### src/rtl/jts16_snd_mailbox.sv
// jts16_snd_mailbox: sound-CPU end of the main-to-sound command channel.
// Captures the byte the main 8255 drives on port A when PC7 (snd_irqn) falls,
// raises the Z80 NMI, presents the byte on the latch I/O read and reports
// readiness back on PC6 (snd_ack).
//
// Ports:
//   clk, rstn  - system clock, asynchronous active-low reset
//   snd_latch  - command byte from main PPI port A
//   snd_irqn   - main PPI PC7, falling edge = new command
//   snd_ack    - to main PPI PC6, high = ready for a new command
//   latch_cs   - high while the Z80 reads the latch port (multi-cycle level)
//   dout       - byte to the Z80 data bus (8'hff when not reading)
//   nmi_n      - Z80 NMI, active low
//   overrun    - sticky, a command was lost
//
// Build option: define JTS16_SNDLATCH_FIFO_EN for a 4-entry command FIFO
// instead of the single-entry latch.
module jts16_snd_mailbox #(
  parameter int unsigned NMI_GAP = 2
) (
  input  logic       clk,
  input  logic       rstn,
  input  logic [7:0] snd_latch,
  input  logic       snd_irqn,
  output logic       snd_ack,
  input  logic       latch_cs,
  output logic [7:0] dout,
  output logic       nmi_n,
  output logic       overrun
);

  localparam int unsigned DW = 8;
  localparam int unsigned GW = 4;

  typedef enum logic [1:0] {ST_IDLE, ST_PEND, ST_READ, ST_GAP} state_t;

  state_t          state_q, state_d;
  logic [GW-1:0]   gap_q, gap_d;
  logic            irqn_q, cs_q;
  logic [DW-1:0]   dout_q;
  logic            nmi_q, ack_q, ovr_q;

  logic            cap_c, rend_c, rise_c, pop_c;
  logic            avail_c, drop_c, ack_d;
  logic [DW-1:0]   head_c;

  // Edge events against the once-registered inputs
  assign cap_c  = irqn_q & ~snd_irqn;
  assign rend_c = cs_q & ~latch_cs;
  assign rise_c = ~cs_q & latch_cs;
  // Only a read that the NMI handshake started may consume the head
  assign pop_c  = (state_q == ST_READ) & rend_c;

`ifdef JTS16_SNDLATCH_FIFO_EN
  localparam int unsigned DEPTH = 4;

  logic [DW-1:0] mem_q [DEPTH];
  logic [1:0]    wp_q, rp_q;
  logic [2:0]    cnt_q, cnt_d;
  logic          full_c, push_c;

  // A push while full is accepted only when a pop frees a slot in the same cycle
  assign full_c  = (cnt_q == 3'(DEPTH));
  assign push_c  = cap_c & (~full_c | pop_c);
  assign drop_c  = cap_c & full_c & ~pop_c;
  assign cnt_d   = cnt_q + 3'(push_c) - 3'(pop_c);
  assign avail_c = (cnt_q != 3'd0);
  assign head_c  = mem_q[rp_q];
  assign ack_d   = (cnt_d != 3'(DEPTH));

  // FIFO storage and pointers
  always_ff @(posedge clk or negedge rstn) begin
    if (!rstn) begin
      for (int i = 0; i < DEPTH; i++) mem_q[i] <= '0;
      wp_q  <= '0;
      rp_q  <= '0;
      cnt_q <= '0;
    end else begin
      if (push_c) begin
        mem_q[wp_q] <= snd_latch;
        wp_q        <= wp_q + 2'd1;
      end
      if (pop_c) rp_q <= rp_q + 2'd1;
      cnt_q <= cnt_d;
    end
  end
`else
  logic [DW-1:0] data_q;
  logic          pend_q, pend_d;

  // A capture alongside a pop refills the slot instead of overwriting it
  assign pend_d  = cap_c | (pend_q & ~pop_c);
  assign drop_c  = cap_c & pend_q & ~pop_c;
  assign avail_c = pend_q;
  assign head_c  = data_q;
  assign ack_d   = ~pend_d;

  // Single-entry latch
  always_ff @(posedge clk or negedge rstn) begin
    if (!rstn) begin
      data_q <= '0;
      pend_q <= 1'b0;
    end else begin
      if (cap_c) data_q <= snd_latch;
      pend_q <= pend_d;
    end
  end
`endif

  // NMI handshake next state
  always_comb begin
    state_d = state_q;
    gap_d   = gap_q;
    case (state_q)
      ST_IDLE: if (avail_c && gap_q == '0) state_d = ST_PEND;
      ST_PEND: if (rise_c) state_d = ST_READ;
      ST_READ: begin
        if (rend_c) begin
          state_d = ST_GAP;
          gap_d   = GW'(NMI_GAP);
        end
      end
      ST_GAP: begin
        // Leaving when the decremented count hits zero keeps nmi_n high NMI_GAP cycles
        gap_d = gap_q - GW'(1);
        if (gap_d == '0) state_d = avail_c ? ST_PEND : ST_IDLE;
      end
      default: state_d = ST_IDLE;
    endcase
  end

  // State, edge history and registered outputs
  always_ff @(posedge clk or negedge rstn) begin
    if (!rstn) begin
      state_q <= ST_IDLE;
      gap_q   <= '0;
      irqn_q  <= 1'b1;
      cs_q    <= 1'b0;
      dout_q  <= 8'hff;
      nmi_q   <= 1'b1;
      ack_q   <= 1'b1;
      ovr_q   <= 1'b0;
    end else begin
      state_q <= state_d;
      gap_q   <= gap_d;
      irqn_q  <= snd_irqn;
      cs_q    <= latch_cs;
      dout_q  <= (latch_cs && (state_q == ST_PEND || state_q == ST_READ)) ? head_c : 8'hff;
      nmi_q   <= ~(state_d == ST_PEND || state_d == ST_READ);
      ack_q   <= ack_d;
      ovr_q   <= ovr_q | drop_c;
    end
  end

  assign dout    = dout_q;
  assign nmi_n   = nmi_q;
  assign snd_ack = ack_q;
  assign overrun = ovr_q;

endmodule
### config.mk
export PLATFORM = asap7
export DESIGN_NAME = jts16_snd_mailbox
export DESIGN_NICKNAME = d
export VERILOG_FILES = /design/src/rtl/jts16_snd_mailbox.sv
export SDC_FILE = /design/constraint.sdc
export NUM_CORES = 1
export LEC_CHECK = 0
export ABC_AREA = 1
export BUFFER_PORTS_ARGS = -buffer_cell BUFx4_ASAP7_75t_R
export CELL_PAD_IN_SITES_DETAIL_PLACEMENT = 1
export CELL_PAD_IN_SITES_GLOBAL_PLACEMENT = 2
export CORE_ASPECT_RATIO = 1.4
export CORE_UTILIZATION = 35
export CORNER = TC
export DETAILED_ROUTE_END_ITERATION = 7
export PLACE_DENSITY = 0.82
export SLEW_MARGIN = 20
export SYNTH_ARGS = -nofsm -noshare
export SYNTH_HDL_FRONTEND = slang
export SYNTH_SLANG_ARGS = --single-unit
### constraint.sdc
# times in ps, capacitances in fF
create_clock -name clk -period 180 [get_ports clk]
set_input_delay 18 -clock clk [delete_from_list [all_inputs] [get_ports clk]]
set_output_delay 18 -clock clk [all_outputs]
set_load 1 [all_outputs]
==> results of run 1 <==
==> synthesized netlist by cell type (2+ instances only) <==
master	number	area, um2
NOR2x1	10	0.875
NAND2x2	10	1.46
INVx2	3	0.175
AND2x2	4	0.350
INVx1	18	0.787
OAI21x1	5	0.583
NAND2x1	6	0.525
AO21x1	12	1.05
NOR2x2	4	0.583
INVx3	2	0.146
DFFASRHQNx1	28	10.6
AND3x1	2	0.175
==> cell type report <==
cell class                 instances  area (um2)
inverter                          23        1.12
clock inverter                     1      0.0729
multi-input combinational         58        6.34
tap                               62        1.81
tie                               28        1.22
clock buffer                       3       0.219
fill                             369        23.8
sequential                        28        10.6
timing repair buffer              61        5.45
==> power breakdown <==
group,internal [mW],total (mW),leakage [nW],switching (mW)
clock network,0.0199,0.0765,0.281,0.0566
logic,0.0195,0.0378,17.5,0.0183
registers,0.152,0.161,5.20,0.00933
==> stage by stage <==
stage | hold slack [ps] | cells | util (%)
4_1_cts | 0.212 | 257 | 51.7
3_5_place_dp | 32.9 | 232 | 48.0
5_1_grt | 14.2 | 264 | 53.1
6_report | 16.8 | 264 | 53.1
2_1_floorplan | -8.67 | 139 | -
3_3_place_gp | 32.7 | 232 | 48.0
==> critical path, stage by stage, from the launching register on <==
cell	delay, ps
DFFASRHQNx1	90
NOR2x2	25
INVx2	13
AND3x1	19
BUFx6f	27
NAND2x2	14
==> worst min path at each step <==
stage | from | to | slack (ps) | depth (start not counted)
6_report | rstn | data_q[6]$_DFFE_PN0P_ | 17 | 3
2_1_floorplan | rstn | dout[0]$_DFF_PN1_ | -9 | 0
5_1_grt | snd_irqn | irqn_q$_DFF_PN1_ | 14 | 4
3_3_place_gp | snd_irqn | irqn_q$_DFF_PN1_ | 33 | 1
3_5_place_dp | snd_irqn | irqn_q$_DFF_PN1_ | 33 | 1
4_1_cts | snd_latch[0] | data_q[0]$_DFFE_PN0P_ | 0.2 | 3
==> flip-flops by register name, summed over array words and instances, names as in the netlist <==
signal / cells
state_q: 2
overrun: 1
irqn_q: 1
data_q: 8
snd_ack: 1
gap_q: 4
dout: 8
avail_c: 1
nmi_n: 1
cs_q: 1
==> cell families after synthesis <==
family                    after synthesis
AOI/OAI and AO/OA                      19
other                                   1
buffers and inverters                  25
DFF                                    28
and+or+nand+nor                        37
xor gates and xnor gates                2
==> layer usage <==
| layer | part of all wire, % | global-route usage (%) | vias to the layer above |
|---|---|---|---|
| M7 | 0 | 0 | - |
| M6 | 0 | 0 | 0 |
| M5 | 4.0 | 2.06 | 0 |
| M4 | 4.9 | 1.44 | 17 |
| M3 | 56 | 11.5 | 43 |
| M2 | 34 | 10.0 | 665 |
| M1 | - | - | 483 |
==> timing repair <==
| action | 4_1_cts | 5_1_grt |
|---|---|---|
| setup buffers | 1 | 3 |
| hold buffers | 20 | 4 |
| resized for setup | 0 | 4 |
| endpoints found under the setup margin | 16 | 19 |
| endpoints found under the hold margin | 38 | 4 |
| pin swaps | 8 | 5 |
==> run summary, run 1 <==
The maximum vdd ir drop came out at 3160 uV. The worst setup path is of the flip-flop to flip-flop kind. Count of H-tree levels built during CTS: 1. For this design, the sink count on the clock tree is 28. The port buffer count was 22. 0 antenna diodes ended up in the layout. Relative to the synthesized area, the layout overhead comes to 46.9%. The die covers 85.5 um2. For this run, the detailed router's first-pass iteration total came to 2. The worst setup path is launched from a flip-flop. The depth of the worst register-to-register path is 5, and the share of final-layout standard cells stronger than drive strength 1 is 44.6%.

Wire segments on M3 add up to 182 um in the final route. The initial core utilization is 36.1%, and the shortest clock period the worst path allows after layout is 209 ps. Using the TritonRoute via totals, the vias-per-cell ratio works out to 4.58.

The worst setup path is captured at a flip-flop. Measured against its own limit, the worst slew margin works out to 56.2%. The final number of setup-violating endpoints was 17.

Sequential elements use 58.1% of the synthesized area. The largest family of logic cells by synthesized area is simple AND/OR/NAND/NOR gates. The average footprint of a synthesized cell works out to 0.163 um2.

For this block, wires on M2 add up to 111 um. The flip-flop and latch count after synthesis was 28. The tools report the cell area after technology mapping as 18.3 um2. The standard-cell row count came out at 31.

In this run the critical register-to-register path is launched from state_q[1]$_DFF_PN0_. Global routing used 5.16% of the available tracks across all layers. The tool flagged a number of max-cap violations equal to 0. Setup repair after global routing could not meet its margin everywhere. The critical path ends at dout[5]$_DFF_PN1_. For the first-pass GRT wire length, the log shows 566 um. The logs give 0 for the final number of hold-violating endpoints and 52 ps for the clock insertion delay at the later pin of the skew report. After global routing the overflow that remains totals 0.

The maximum net fanout on the critical path is 8, and the setup slack of the most critical reg-to-reg path is -29 ps. Summing all non-filler instances in the final layout gives an area of 26.9 um2. Detailed routing placed a total of 16 um of wire on M4. The design draws 276 uW.

The routed via count is 1,208. For the pin with the worst max-slew slack, the measured transition is 140 ps. Detailed placement finished with a half-perimeter wire length of 242 um.

Static timing analysis puts the maximum clock frequency at 4780 MHz. At the end of routability-driven placement, the weighted congestion stood at 0.496. Synthesized-area fraction occupied by ao, oa, aoi and oai cells: 10.4%.

The run finished, with violations left. For the final net count, the log shows 215. The final number of max-transition violations is 0, and the instance count of the mapped netlist is 112. The routed design has 324 um of wire. The synthesized netlist devotes 1.83% of its cell area to XOR and XNOR gates. Of all flip-flops after synthesis, the portion carrying an async set or reset was 100%. The die is 10.6 um tall. Summed over all failing endpoints, the final setup total negative slack is -406 ps. The total area inside the core boundary comes to 50.6 um2. The final antenna-violating net count is 0. The number of distinct library cells after synthesis is 20. The run gives 243 ps as the signal arrival time at the worst endpoint. After detailed routing, the average wire length per cell comes to 1.23 um. The path class of the lowest-slack min-delay path is input port to asynchronous set/reset pin. TritonCTS built the clock tree. After layout, the worst path uses 116% of the clock period. The number of global-route vias before repair came out at 1,283. For the worst setup path, the data required time is 214 ps. TritonCTS created 3 clock buffers. For this design the static power due to leakage is 23.0 nW. The run gives 4.96 ps as the maximum clock skew at final layout. The buffer cell driving the clock tree root is BUFx2. Leaving out fill and tap cells, the most frequent cells in the layout are DFFASRHQNx1 (28), TIEHIx1 (28), BUFx2 (27), BUFx4 (20), INVx1 (17). The total power per unit cell area works out to 10,300 nW/um2. Entering global routing, the biggest net connects 29 pins. After the first detailed-routing iteration, the DRC count stood at 22.

The floorplan step set the die width to 8.11 um. The count of unresolved DRC violations after routing is 0, and the yosys synthesis warning count is 1. Before CTS, the worst setup slack after placement is -27.5 ps. The synthesized netlist devotes 0% of its cell area to adder and majority cells. Endpoint of the worst register-to-register path: dout[5]$_DFF_PN1_. The number of buffers on the longest clock path came out at 2. The area fraction in and, or, nand and nor cells after synthesis works out to 22.2%.

The critical path starts at state_q[1]$_DFF_PN0_. The worst setup margin came out at -29.0 ps. The tools report the number of top-level design ports as 23. The final reports fail on negative setup slack.

Among all flip-flop cells after synthesis, the most frequent one is DFFASRHQNx1. The clock slew at the register clock pins of the worst setup and hold paths was 49 ps; the placed standard-cell area was 24.3 um2.
(Power assumes the default switching activity.)
==> run 2: changes to the inputs <==
- CORE_UTILIZATION: 35 -> 41
- PLACE_DENSITY: 0.82 -> unset
- PLACE_DENSITY_LB_ADDON: unset -> 0.1
- clock period: 180 -> 260 ps (I/O delays scaled with it)
==> run summary, run 2 (same netlist as run 1, synthesis figures left out) <==
Worst setup margin: 31.3 ps (+60.3 ps). The worst setup path is captured at a flip-flop. The count of instances resized after the clock tree is built was 0 (unchanged). The run gives 187 uW (-32%) as the overall power. The count of H-tree levels built during CTS came out at 1 (unchanged). The tools report the reported leakage power as 18.9 nW (-18%). Growth of design area from synthesis to finish: 34.5%. TritonCTS built the clock tree. The tools report the maximum clock skew at final layout as 4.98 ps (+0.0270 ps).

The maximum vdd ir drop was 3910 uV (+24%); the switching power was 56.5 uW (-33%). The tools report the full die area as 75.7 um2 (-12%). The count of unresolved DRC violations after routing was 0 (unchanged); the half-perimeter wire length after detailed placement was 226 um (-6.7%).

For the final instance count without filler cells, the log shows 235 (-11%). CTS placed an instance of BUFx2 at the clock tree root. The run gives 159 um (-13%) as the M3 wire length.

The diode insertion count for antenna repair is 0 (unchanged). The tools report the routability congestion estimate as 0.498 (+0.38%). Die width: 7.64 um (-5.7%).

The sequential share of power came out at 59.5% (+1.0 points). The flip-flop and latch area is 10.6 um2 (unchanged), and the final net count is 192 (-11%). Fill cell total of the finished layout: 304 (-18%). The clock network fraction of total power was 27.7% (about the same); the fraction of the cycle the final worst path needs was 88.0% (-28 points). The highest attainable clock frequency was 4370 MHz (-8.6%).

The overall overflow remaining after global route came out at 0 (unchanged). Sort of element at the start of the critical path: a flip-flop. The share of final-layout standard cells stronger than drive strength 1 works out to 36.9% (-7.7 points). Setup repair after global routing left no endpoint under its margin. Switching portion of total power: 30.2% (-0.41 points). The shortest clock period the worst path allows after layout came out at 229 ps (+19.7 ps). First-pass GRT wire length: 511 um (-9.7%). The logs give 6.28 um2 (-0.92%) for the area used by multi-input combinational logic and 15 um (-6.3%) for the M4 wirelength from detailed routing. The final antenna-violating net count is 0 (unchanged). Part of the power in combinational logic: 12.7% (-1.0 points).

The clock insertion delay at the later pin of the skew report came out at 53 ps (about the same). The total placed cells including tap cells is 216 (-6.9%), and the number of global-route vias before repair is 1,166 (-9.1%). The tools report the final-layout setup total negative slack as 0 ps (+406 ps). The actual slew at the worst max-slew pin was 88.3 ps (-51.8 ps); the data required time of the critical path was 295 ps (+80 ps).

The run finished with clean final reports. Total power per unit cell area: 7620 nW/um2 (-26%). The maximum net fanout on the critical path is 8 (unchanged). Total of hold buffers inserted after clock tree synthesis: 15 (-25%).

Final number of setup-violating endpoints: 0 (-17). The run gives 24.6 um2 (-8.5%) as the finished layout cell area. The post-detailed-route via-to-cell ratio is 4.68 (+2.3%), and the final number of max-transition violations is 0 (unchanged).

The tools report the initial core utilization as 43.1% (+6.9 points). The max-slew headroom at the worst pin was 72.4% (+16 points); the routed via count was 1,100 (-8.9%). The number of maximum-capacitance violations is 0 (unchanged), and the total wire length after detailed routing is 288 um (-11%).

The number of detailed-routing iterations run before antenna repair was 2 (unchanged). The clock slew at the register clock pins of the worst setup and hold paths came out at 47 ps (-2 ps). The starting DRC count in detailed routing is 27 (+23%), and the die extent in y is 9.90 um (-6.2%). The library cells used most frequently in the layout, excluding fill and tap cells, are DFFASRHQNx1 (28), TIEHIx1 (28), BUFx4 (22), INVx1 (18), BUFx2 (18). Number of top-level design ports: 23 (unchanged).

The count of clock tree sinks was 28 (unchanged); the area of the core region was 42.5 um2 (-16%). The number of CTS-inserted buffers came out at 3 (unchanged). Placed standard-cell area: 23.2 um2 (-4.6%). For the number of buffers on the longest clock path, the log shows 2 (unchanged). The port buffer count is 22 (unchanged), and the wire length per cell after detailed routing is 1.23 um (-0.14%). The category of the critical setup timing path is flip-flop to flip-flop.

The final number of hold-violating endpoints is 0 (unchanged), and the largest net degree at the start of global routing is 19 (-34%). The pre-CTS worst setup slack was 35.5 ps (+63.0 ps). The internal cell power is 131 uW (-32%), and the total routing usage reported by global routing is 5.31% (+0.15 points).

The logs give 98 um (-12%) for the M2 layer wirelength in the final routing and 31 ps (+60 ps) for the setup slack of the most critical reg-to-reg path. Standard-cell row count: 28 (-9.7%). The path class of the tightest hold or removal check is input port to asynchronous set/reset pin. The run gives 263 ps (+20 ps) as the signal arrival time at the worst endpoint. The post-CTS repair timing setup buffer count was 0 (-1).
## run 2: cell types whose count changed in the layout (fill, tap and decap cells not counted)
cell / before / now
BUFx6f: 2 / 0
AND2x4: 1 / 0
INVx1: 17 / 18
AND2x2: 3 / 4
BUFx2: 27 / 18
BUFx3: 13 / 1
BUFx4f: 2 / 0
BUFx4: 20 / 22
INVx2: 4 / 3
## run 2: per-layer routing
layer  part of all wire (%)  GRT usage (%)
M5                      4.9           2.55
M6                        0              0
M7                        0              0
M3                       55           11.4
M2                       34           10.3
M4                      5.2           1.64
## run 2: path summary, 6_finish.rpt
| path | from | end | depth (start not counted) |
|---|---|---|---|
| max | state_q[0]$_DFF_PN0_ | dout[6]$_DFF_PN1_ | 5 |
| min | rstn | dout[3]$_DFF_PN1_ | 3 |
| max reg2reg | state_q[0]$_DFF_PN0_ | dout[6]$_DFF_PN1_ | 5 |
| min reg2reg | data_q[5]$_DFFE_PN0P_ | dout[5]$_DFF_PN1_ | 1 |
| max in group asynchronous | rstn | state_q[0]$_DFF_PN0_ | 4 |
| min in group clk | snd_latch[2] | data_q[2]$_DFFE_PN0P_ | 3 |
## run 2: cell type report
class	instances	share of cell area (%)
sequential	28	43.2
multi-input combinational	58	25.6
timing repair buffer	38	13.9
tap	56	6.64
tie	28	4.98
inverter	23	4.51
clock buffer	3	0.890
clock inverter	1	0.297
## run 2: power by group through the flow
stage,Sequential (mW),Clock (mW),Combinational [mW]
floorplan,0.115,0,0.0117
global route,0.112,0.0556,0.0255
finish,0.111,0.0519,0.0238
CTS,0.112,0.0531,0.0240
global placement,0.115,0,0.0195
detailed placement,0.115,0,0.0200
## run 2: stage by stage
stage | hold WS (ps) | util, %
finish | 3.11 | 57.9
CTS | 2.62 | 57.9
detailed placement | 41.2 | 54.6
floorplan | -0.668 | -
global route | 2.53 | 57.9
global placement | 40.8 | 54.6
## run 2: worst max-delay path, cell delays in order (launching register included)
cell,delay (ps)
DFFASRHQNx1,93
NOR2x2,30
INVx2,14
AND3x1,19
BUFx3,35
NAND2x2,17
